`src/rtl/branch_history_table.sv`:
```
// PC-indexed table of 2-bit saturating counters; `BHT_STATS_EN adds saturating branch/miss counters.
// IFPRED is 0-cycle with write-first bypass, IDPRED 1 cycle; WPCIR holds IDPRED and defers the update.
module branch_history_table #(
  parameter int         IDX_W      = 6,
  parameter logic [1:0] INIT_STATE = 2'b01,
  parameter int         CNT_W      = 16
) (
  input  logic             CLK,
  input  logic             RESETN,
  input  logic [31:0]      IFPC,
  output logic             IFPRED,
  input  logic             WPCIR,
  input  logic             FLUSH,
  output logic             IDPRED,
  input  logic             UPD_VALID,
  input  logic [31:0]      UPD_PC,
  input  logic             UPD_TAKEN,
  output logic             MISPRED,
  output logic [CNT_W-1:0] BR_CNT,
  output logic [CNT_W-1:0] MISS_CNT
);
  localparam int ENTRIES = 1 << IDX_W;

  logic [ENTRIES-1:0][1:0] tbl_q;
  logic [IDX_W-1:0]        rd_idx;
  logic [IDX_W-1:0]        wr_idx;
  logic                    upd_en;
  logic [1:0]              cur_cnt;
  logic [1:0]              nxt_cnt;
  logic                    pred;
  logic                    mis_raw;
  logic                    idpred_q;
  logic                    idpred_d;
  logic                    unused_pc;

  assign rd_idx    = IFPC[IDX_W+1:2];
  assign wr_idx    = UPD_PC[IDX_W+1:2];
  assign unused_pc = ^{IFPC[31:IDX_W+2], IFPC[1:0], UPD_PC[31:IDX_W+2], UPD_PC[1:0]};
  assign upd_en    = UPD_VALID & ~WPCIR;
  assign cur_cnt   = tbl_q[wr_idx];

  always_comb begin
    nxt_cnt = cur_cnt;
    if (UPD_TAKEN) begin
      if (cur_cnt != 2'b11) nxt_cnt = cur_cnt + 2'b01;
    end else begin
      if (cur_cnt != 2'b00) nxt_cnt = cur_cnt - 2'b01;
    end
  end

  assign pred    = (upd_en && (rd_idx == wr_idx)) ? nxt_cnt[1] : tbl_q[rd_idx][1];
  assign mis_raw = upd_en & (UPD_TAKEN != idpred_q);

  // Outputs are masked during reset so a live update cannot leak through the bypass.
  assign IFPRED  = pred & RESETN;
  assign MISPRED = mis_raw & RESETN;
  assign IDPRED  = idpred_q;

  always_ff @(posedge CLK or negedge RESETN) begin
    if (!RESETN) begin
      tbl_q <= {ENTRIES{INIT_STATE}};
    end else if (upd_en) begin
      tbl_q[wr_idx] <= nxt_cnt;
    end
  end

  always_comb begin
    idpred_d = idpred_q;
    if (FLUSH) begin
      idpred_d = 1'b0;
    end else if (!WPCIR) begin
      idpred_d = pred;
    end
  end

  always_ff @(posedge CLK or negedge RESETN) begin
    if (!RESETN) begin
      idpred_q <= 1'b0;
    end else begin
      idpred_q <= idpred_d;
    end
  end

`ifdef BHT_STATS_EN
  logic [CNT_W-1:0] br_cnt_q;
  logic [CNT_W-1:0] br_cnt_d;
  logic [CNT_W-1:0] miss_cnt_q;
  logic [CNT_W-1:0] miss_cnt_d;

  always_comb begin
    br_cnt_d   = br_cnt_q;
    miss_cnt_d = miss_cnt_q;
    if (upd_en && (br_cnt_q != {CNT_W{1'b1}})) br_cnt_d = br_cnt_q + CNT_W'(1);
    if (mis_raw && (miss_cnt_q != {CNT_W{1'b1}})) miss_cnt_d = miss_cnt_q + CNT_W'(1);
  end

  always_ff @(posedge CLK or negedge RESETN) begin
    if (!RESETN) begin
      br_cnt_q   <= '0;
      miss_cnt_q <= '0;
    end else begin
      br_cnt_q   <= br_cnt_d;
      miss_cnt_q <= miss_cnt_d;
    end
  end

  assign BR_CNT   = br_cnt_q;
  assign MISS_CNT = miss_cnt_q;
`else
  assign BR_CNT   = '0;
  assign MISS_CNT = '0;
`endif

endmodule

```
`config.mk`:
```
export PLATFORM = ihp-sg13g2
export DESIGN_NAME = branch_history_table
export DESIGN_NICKNAME = d
export VERILOG_FILES = /design/src/rtl/branch_history_table.sv
export SDC_FILE = /design/constraint.sdc
export NUM_CORES = 1
export LEC_CHECK = 0
export BUFFER_PORTS_ARGS = -buffer_cell sg13g2_buf_2
export CORE_ASPECT_RATIO = 0.75
export CORE_MARGIN = 25
export CORE_UTILIZATION = 30
export CTS_BUF_LIST = sg13g2_buf_4
export CTS_CLUSTER_SIZE = 6
export DETAILED_ROUTE_END_ITERATION = 10
export GPL_ROUTABILITY_DRIVEN = 0
export PLACE_DENSITY_LB_ADDON = 0.1
export SLEW_MARGIN = 5
export SYNTH_ARGS = -nofsm -noshare
export SYNTH_HDL_FRONTEND = slang
export SYNTH_SLANG_ARGS = --single-unit
```
`constraint.sdc`:
```
create_clock -name CLK -period 3 [get_ports CLK]
set_input_delay 0.6 -clock CLK [delete_from_list [all_inputs] [get_ports CLK]]
set_output_delay 0.6 -clock CLK [all_outputs]
set_load 0.01 [all_outputs]
```
==> metrics.txt, run 1 <==
result of the run=complete, but fails checks; violated checks=fanout limit; sequential area share after synthesis=0.461; global route total overflow=0; global-route wire length before repair=45.3 mm; number of distinct library cells after synthesis=36; Yosys warning count=1; total count of max-transition violations in the final report=0; number of global-route vias before repair=5,656; worst vdd rail ir drop=2.91 mV; top cell types by occurrence after synthesis=sg13g2_mux2_1 (145), sg13g2_dfrbpq_1 (129), sg13g2_nor2_1 (58); number of buffers inserted by port buffering=20; share of layout cells above drive strength 1=0.142; Critical Path Sink Type=output port; P per Cell Area=289 nW/um^2; Post-DP HPWL=23.7 mm; clk sink count=129; arrival time worst endpoint=2.23 ns; kind of critical path=in2out; maxcap violations=0; global-route usage over all layers=0.0594; Tmin final=2.83 ns; max frequency=354 MHz; post-route DRC violation count=0; cells taking the most area after synthesis=sg13g2_dfrbpq_1 (46%), sg13g2_mux2_1 (19%), sg13g2_mux4_1 (10%), sg13g2_buf_16 (3.6%), sg13g2_nor2_1 (3.1%); clock slew seen by the registers of the worst setup and hold paths=0.04 ns; Worst Hold Margin=0.318 ns; top_reg_cell synth=sg13g2_dfrbpq_1; I/O pins=105; CTS Root Buffer Type=sg13g2_buf_4; antenna violations before repair=0; buffers plus inverters on the worst setup path=4; WHS Path Cells=1; path length in cells of the critical path=12; clock tree from TritonCTS=done; largest net degree at the start of global routing=17; Pre-Repair DR Iteration Count=4; average footprint of a synthesized cell=21.9 um^2; Die ar.=69,700 um^2; antenna diode count=0; Worst Clk Skew=0.0127 ns; initial detailed-routing violation count=223; synthesized flop and latch total=129; tap cell instance count=0; number of setup violations in the final report=0; cells traversed along the worst timing path=buf_2 > buf_4 > mux4_1 > mux2_1 > a221oi_1 > nand4_1 > buf_2 > o21ai_1 > nand2_1 > nor2_1 > nor3_1 > buf_2; starting density of the core=0.307; delay-heaviest family, CP=buffers and inverters; most repeated cell in the gate-level netlist after synthesis=sg13g2_mux2_1; layout filler cell count=2,887; setup_tns=0 ns; final-report hold violation count=0; vias post-DR=4,928; post-synthesis instance area=13,700 um^2; worst-path maximum fanout=7; wire length per cell=41.5 um; slowest stage cell, crit path=sg13g2_mux4_1; most frequent cell on the critical path=sg13g2_buf_2; pins over their fanout limit=1; placeable core area=44,700 um^2; site row count=48; die height=235 um; clock insertion delay at the later pin of the skew report=0.39 ns; startpoint class of the critical path=input port; cell count after synthesis=624; number of nets in the finished design=815; Max stage delay on crit path=0.28 ns; maximum buffer depth of the clock tree=3; post-route clock period utilization=0.942; clock buffers created by TritonCTS=49; leakage power figure=1950 nW; max-slew headroom at the worst pin=0.805; cell taking the most area after synthesis=sg13g2_dfrbpq_1; portion of synthesized cell area occupied by the leading cell type=0.461; unrepaired setup endpoints after global routing=no; required time of the critical path=2.40 ns; total wire length=30.9 mm; H-tree depth=5; layout overhead on the synthesized area=6.09%; transition time of the tightest slew-check pin=0.488 ns; Die Span X=297 um; Antenna Nets Post-Route=0; type of the most critical hold path=reg2reg; Via density=6.62; Register-to-Register Path Depth=12
[worst reg2reg max path, stage by stage, from the launching register on]
cell and delay, ns:
sg13g2_dfrbpq_1 0.20, sg13g2_mux2_1 0.13, sg13g2_mux4_1 0.20, sg13g2_or3_1 0.18, sg13g2_a22oi_1 0.14, sg13g2_nand4_1 0.21, sg13g2_buf_2 0.15, sg13g2_buf_1 0.07
sg13g2_o21ai_1 0.09, sg13g2_and2_1 0.30, sg13g2_buf_8 0.17, sg13g2_buf_2 0.09, sg13g2_mux2_1 0.10
[metal layers]
metal   track usage  vias up  routed length [um]
Metal4     0.000497        2                 276
Metal1            -     2534                   -
Metal3        0.113       46               16100
Metal2        0.125     2346               14500
Metal5            0        -                   1
[registers in the layout (all words and copies together), names as in the netlist]
register	count
tbl_q	128
IDPRED	1
[layout by cell type (no fill, tap or decap), drive strengths merged]
master  synthesis  final
inv            24     25
nor4            3      3
nand3b          4      4
nand2          24     24
dfrbpq        129    129
nor2b          13     13
nor3            6      6
and3            2      2
xor2            4      4
mux2          149    149
and2           13     13
xnor2           3      3
or3             2      2
nand3          12     12
buf            79    167
o21ai          11     11
a21o            2      2
mux4           37     37
or2             5      5
nand4           3      3
nand2b          6      6
a21oi          15     15
tielo           1     32
a22oi          11     11
a221oi          7      7
nor2           59     59
[through the flow]
step / cell area, um^2 / util / worst slack, ns / total power [W] / cells
after floorplan: 13900 / - / 0.616 / 0.00305 / 655
after global placement: 13700 / 0.308 / 0.0422 / 0.00316 / 692
after detailed placement: 13700 / 0.308 / 0.0416 / 0.00316 / 692
after CTS: 14500 / 0.324 / 0.0406 / 0.00421 / 742
after global routing: 14500 / 0.325 / 0.00717 / 0.00436 / 744
final: 14500 / 0.325 / 0.174 / 0.00420 / 744
[where the power goes]
group          total (W)  switching, W  internal [W]
sequential       0.00264     0.0000763       0.00256
clock            0.00106      0.000466      0.000595
combinational   0.000502      0.000232      0.000270
[worst paths after layout]
kind	to	slack, ns	start
max reg2reg	tbl_q[36]	0.85	tbl_q[101]
min reg2reg	tbl_q[84]	0.32	tbl_q[84]
min	tbl_q[84]	0.32	tbl_q[84]
min in group asynchronous	IDPRED	0.53	RESETN
max	IFPRED	0.17	UPD_PC[3]
max in group asynchronous	tbl_q[99]	1.49	RESETN
[area by class of cell]
class,count,area [um^2],area share
Timing Repair Buffer,118,1130,0.0780
Clock buffer,49,711,0.0490
Tie cell,32,232,0.0160
Multi-Input combinational cell,391,5990,0.412
Inverter,24,134,0.00924
Sequential cell,129,6320,0.435
Clock inverter,1,5.44,0.000375
[cell families after synthesis]
kind of cell	count (synthesis)	synth area share
DFF	129	0.461
and+or+nand+nor	152	0.0941
xor gates and xnor gates	7	0.00742
buffers and inverters	103	0.100
AOI/OAI and AO/OA	46	0.0352
muxes	186	0.301
other	1	0.000530
[repair_timing]
action / in CTS / in global routing
setup endpoints to repair: 0 / 1
resized for setup: 0 / 9
setup buffers: 0 / 2
hold buffers: 0 / 0
Power figures use the tool's default switching activity.
==> inputs of run 2 (changes only) <==
- CORE_MARGIN: 25 -> 18
==> metrics.txt, run 2 (synthesized netlist as in run 1, its figures left out) <==
result of the run=complete, but fails checks; violated checks=fanout limit; worst-path maximum fanout=7 (unchanged); Antenna Nets Post-Route=0 (unchanged); transition time of the tightest slew-check pin=0.538 ns (+0.0503 ns); Post-DP HPWL=24.2 mm (+1.9%); required time of the critical path=2.40 ns (about the same); routed length on Metal4=345 um (+25%); register with the most flip-flops=tbl_q; layout filler cell count=2,872 (-0.52%); fin cells=739 (-0.67%); Tmin final=2.82 ns (-0.00409 ns); setup slack of the most critical reg-to-reg path=0.97 ns (+0.12 ns); Die Span X=283 um (-4.7%); final setup slack of the worst path=0.178 ns (+0.00409 ns); number of global-route vias before repair=5,668 (+0.21%); clk sink count=129 (unchanged); Worst R2R End=tbl_q[82]; starting density of the core=0.307 (unchanged); tap cell instance count=0 (unchanged); wire length per cell=42.9 um (+3.2%); vias post-DR=5,018 (+1.8%); number of setup violations in the final report=0 (unchanged); Via density=6.79 (+2.5%); total count of max-transition violations in the final report=0 (unchanged); I/O pins=105 (unchanged); kind of critical path=in2out; leakage power figure=1950 nW (+0.12%); clock buffers created by TritonCTS=49 (unchanged); launching element of the worst setup path=UPD_PC[2]; Worst Hold Margin=0.316 ns (-0.00208 ns); number of flip-flops under the largest register name=128 (unchanged); end point of the critical path=IFPRED; routed length on Metal2=14.5 mm (about the same); antenna diode count=0 (unchanged); startpoint class of the critical path=input port; H-tree depth=5 (unchanged); # Post-CTS Setup Buffers=0 (unchanged); global route total overflow=0 (unchanged); clock tree from TritonCTS=done; layout overhead on the synthesized area=6.04% (about the same); arrival time worst endpoint=2.22 ns (about the same); setup slack at placement=0.0728 ns (+0.0312 ns); maximum buffer depth of the clock tree=3 (unchanged); Metal3 wirelength from detailed routing=16.8 mm (+4.1%); quantity of gates resized following cts=0 (unchanged); number of nets in the finished design=810 (-0.61%); antenna violations before repair=0 (unchanged); worst vdd rail ir drop=2.57 mV (-12%); Worst Clk Skew=0.0154 ns (+0.00262 ns); P per Cell Area=291 nW/um^2 (+0.50%); placeable core area=44,700 um^2 (unchanged); initial detailed-routing violation count=231 (+3.6%); area used by sequential logic in the layout=6320 um^2 (unchanged); max frequency=354 MHz (+0.14%); global-route wire length before repair=46.6 mm (+2.9%); max-slew headroom at the worst pin=0.785 (-0.0201); pins over their fanout limit=1 (unchanged); clock insertion delay at the later pin of the skew report=0.40 ns (about the same); Die ar.=62,500 um^2 (-10%); type of the most critical hold path=reg2reg; largest net degree at the start of global routing=17 (unchanged); Pre-Repair DR Iteration Count=5 (+1); DR top layer=Metal5; clock slew seen by the registers of the worst setup and hold paths=0.03 ns (about the same); origin of the critical flop-to-flop path=tbl_q[103]; area taken by multi-input logic gates=6000 um^2 (about the same); global-route usage over all layers=0.0686 (+0.00920); final-report hold violation count=0 (unchanged); post-place instance area=13,800 um^2 (+0.32%); Register-to-Register Path Depth=10 (-2); die height=221 um (-6.0%); maxcap violations=0 (unchanged); share of layout cells above drive strength 1=0.149 (+0.00638); post-route clock period utilization=0.941 (-0.00136); unrepaired setup endpoints after global routing=no; setup_tns=0 ns (unchanged); hold-fix buffer count after cts=0 (unchanged); number of instances in the placed design=689 (-0.43%); most frequent standard cell in the layout excluding fill and tap cells=sg13g2_mux2_1; leading cell types in the layout, fill and taps excluded=sg13g2_mux2_1 (145), sg13g2_dfrbpq_1 (129), sg13g2_buf_1 (63); Critical Path Sink Type=output port; post-route standard cell area excluding fillers=14,500 um^2 (about the same); CTS Root Buffer Type=sg13g2_buf_4; total wire length=31.7 mm (+2.5%); number of buffers inserted by port buffering=20 (unchanged); post-route DRC violation count=0 (unchanged); site row count=48 (unchanged)
==> run 2: cell types whose count changed in the layout (fill, tap and decap cells not counted) <==
cell / before / now
sg13g2_buf_1: 71 / 63
sg13g2_buf_2: 30 / 31
sg13g2_buf_4: 55 / 56
sg13g2_buf_8: 11 / 12
sg13g2_nand2_1: 24 / 23
sg13g2_nand2_2: 0 / 1
==> run 2: per-layer routing <==
metal,GRT usage,vias up
Metal2,0.143,2424
Metal4,0.000917,2
Metal1,-,2523
Metal5,0,-
Metal3,0.131,69
==> run 2: layout make-up <==
| class | instances | area share |
|---|---|---|
| tie | 32 | 0.0160 |
| clock inverter | 1 | 0.000375 |
| inverter | 24 | 0.00925 |
| timing repair buffer | 113 | 0.0773 |
| sequential | 129 | 0.435 |
| clock buffer | 49 | 0.0490 |
| multi-input combinational | 391 | 0.413 |
==> run 2: worst max-delay path, stage by stage <==
cell and delay [ns]:
sg13g2_buf_2 0.10, sg13g2_buf_8 0.11, sg13g2_buf_1 0.16, sg13g2_inv_2 0.14, sg13g2_a21oi_1 0.12, sg13g2_a221oi_1 0.11, sg13g2_a221oi_1 0.18, sg13g2_nand4_1 0.17
sg13g2_buf_2 0.14, sg13g2_nor3_2 0.11, sg13g2_nor2b_2 0.06, sg13g2_nor2_1 0.06, sg13g2_nor3_1 0.05, sg13g2_buf_2 0.09
==> run 2: metrics by stage <==
stage / util / power [W]
after floorplan: - / 0.00305
after global placement: 0.309 / 0.00317
after detailed placement: 0.309 / 0.00317
after CTS: 0.325 / 0.00424
after global routing: 0.325 / 0.00439
final: 0.325 / 0.00422
==> run 2: worst min-delay path by stage <==
stage	from	endpoint	slack (ns)	cells after the start
final	tbl_q[30]	tbl_q[30]	0.32	1
after global routing	FLUSH	IDPRED	0.26	2
after CTS	FLUSH	IDPRED	0.30	2
after detailed placement	tbl_q[116]	tbl_q[116]	0.31	1
after global placement	IDPRED	IDPRED	0.31	2
after floorplan	tbl_q[78]	tbl_q[78]	0.30	1
==> run 2: power by group <==
part	internal (W)	switching [W]	total, W
registers	0.00256	0.0000778	0.00264
logic	0.000269	0.000237	0.000506
clock network	0.000596	0.000480	0.00108
total	0.00343	0.000795	0.00422
==> inputs of run 3 (changes only) <==
- CELL_PAD_IN_SITES_DETAIL_PLACEMENT: unset -> 0
- CELL_PAD_IN_SITES_GLOBAL_PLACEMENT: unset -> 1
==> metrics.txt, run 3 (synthesized netlist as in run 1, its figures left out) <==
cells traversed along the worst timing path=buf_2 > buf_16 > buf_8 > mux2_1 > mux4_1 > or3_1 > a22oi_1 > nand4_1 > buf_2 > nor3_2 > nor2b_2 > nor2_1 > nor3_1 > buf_2; total power=0.00420 W (-0.43%); Worst Clk Skew=0.0203 ns (+0.00489 ns); placeable core area=44,700 um^2 (unchanged); post-route clock period utilization=0.929 (-0.0120); required time of the critical path=2.40 ns (about the same); clock slew seen by the registers of the worst setup and hold paths=0.05 ns (+0.02 ns); site row count=48 (unchanged); WHS Path Cells=2 (+1); Metal3 wirelength from detailed routing=16.2 mm (-3.5%); slowest stage cell, crit path=sg13g2_mux4_1; number of buffers inserted by port buffering=20 (unchanged); final setup slack of the worst path=0.214 ns (+0.0360 ns); CTS Root Buffer Type=sg13g2_buf_4; P per Cell Area=291 nW/um^2 (about the same); routed length on Metal4=317 um (-8.1%); share of layout cells above drive strength 1=0.143 (-0.00541); total wire length=32.1 mm (+1.4%); wire length per cell=43.5 um (+1.4%); post-route DRC violation count=0 (unchanged); Critical Path Sink Type=output port; Tmin final=2.79 ns (-0.0360 ns); leading cell types in the layout, fill and taps excluded=sg13g2_mux2_1 (145), sg13g2_dfrbpq_1 (129), sg13g2_buf_1 (68); clock tree from TritonCTS=done; tap cell instance count=0 (unchanged); largest net degree at the start of global routing=17 (unchanged); clk sink count=129 (unchanged); global-route wire length before repair=46.5 mm (-0.15%); final-report hold violation count=0 (unchanged); die height=221 um (unchanged); total count of max-transition violations in the final report=0 (unchanged); launching element of the worst setup path=UPD_PC[2]; type of the most critical hold path=in2reg; antenna diode count=0 (unchanged); initial detailed-routing violation count=159 (-31%); I/O pins=105 (unchanged); clock insertion delay at the later pin of the skew report=0.40 ns (about the same); H-tree depth=5 (unchanged); number of global-route vias before repair=5,668 (unchanged); arrival time worst endpoint=2.19 ns (-0.03 ns); number of setup violations in the final report=0 (unchanged); hold_sp=FLUSH; unrepaired setup endpoints after global routing=no; pins over their fanout limit=1 (unchanged); leakage power figure=1950 nW (about the same); Antenna Nets Post-Route=0 (unchanged); maxcap violations=0 (unchanged); most frequent standard cell in the layout excluding fill and tap cells=sg13g2_mux2_1; violated checks=fanout limit; startpoint class of the critical path=input port; number of nets in the finished design=810 (unchanged); starting density of the core=0.307 (unchanged); global route total overflow=0 (unchanged); setup_tns=0 ns (unchanged); vias post-DR=5,011 (-0.14%); worst-path maximum fanout=7 (unchanged); origin of the critical flop-to-flop path=tbl_q[4]; Die Span X=283 um (unchanged); number of flip-flops under the largest register name=128 (unchanged); max-slew headroom at the worst pin=0.813 (+0.0272); # Post-CTS Setup Buffers=0 (unchanged); max frequency=359 MHz (+1.3%); routed length on Metal2=15.6 mm (+7.5%); Max stage delay on crit path=0.20 ns (+0.02 ns); worst vdd rail ir drop=3.73 mV (+45%); transition time of the tightest slew-check pin=0.470 ns (-0.0683 ns); clock buffers created by TritonCTS=49 (unchanged); register with the most flip-flops=tbl_q; kind of critical path=in2out; setup slack at placement=0.129 ns (+0.0563 ns); Pre-Repair DR Iteration Count=4 (-1); maximum buffer depth of the clock tree=3 (unchanged); Die ar.=62,500 um^2 (unchanged); result of the run=complete, but fails checks; layout overhead on the synthesized area=5.64%; most frequent cell on the critical path=sg13g2_buf_2; Via density=6.78 (-0.14%); global-route usage over all layers=0.0690 (+0.000445); antenna violations before repair=0 (unchanged); Register-to-Register Path Depth=12 (+2); setup slack of the most critical reg-to-reg path=1.07 ns (+0.10 ns); Post-DP HPWL=24.3 mm (+0.43%)
run 3: metrics by stage:
step                instance area [um^2]  hold WS, ns  utilization  instances
finish                             14500        0.307        0.324        739
global route                       14500        0.249        0.324        739
CTS                                14500        0.278        0.324        739
detailed placement                 13700        0.310        0.308        689
global placement                   13700        0.308        0.308        689
floorplan                          13900        0.297            -        655
run 3: what timing repair did:
item / 4_1_cts / 5_1_grt
setup endpoints to repair: 0 / 1
gates resized for setup: 0 / 4
hold buffers: 0 / 0
run 3: final cells by class:
cell class	instances	area [um^2]
clock inverters	1	5.44
flip-flops and latches	129	6320
tie cells	32	232
fillers	2886	30200
repair buffers	113	1070
clock buffers	49	711
inverters	24	136
multi-input cells	391	6000
run 3: path summary, 6_finish.rpt:
check / endpoint
worst max-delay path: IFPRED
worst min-delay path: IDPRED
worst max register to register: tbl_q[88]
worst min register to register: tbl_q[126]
max in group asynchronous: tbl_q[74]
min in group asynchronous: tbl_q[120]
run 3: metal layers:
layer   global-route usage  part of all wire  vias to the layer above
Metal1                   -                 -                     2537
Metal2               0.153              0.49                     2412
Metal3               0.125              0.50                       55
Metal4             0.00127            0.0099                        7
Metal5                   0           0.00047                        -
run 3: critical path, delay by kind of cell:
kind / cells / cell delay [ns]
and+or+nand+nor: 6 / 0.58
AOI/OAI and AO/OA: 1 / 0.10
buffers and inverters: 5 / 0.53
muxes: 2 / 0.36
run 3: report_power, final:
| part | internal (W) | total (W) | switching [W] |
|---|---|---|---|
| Combinational | 0.000254 | 0.000486 | 0.000232 |
| Sequential | 0.00256 | 0.00264 | 0.0000741 |
| Clock | 0.000596 | 0.00108 | 0.000486 |
| Total | 0.00341 | 0.00420 | 0.000792 |
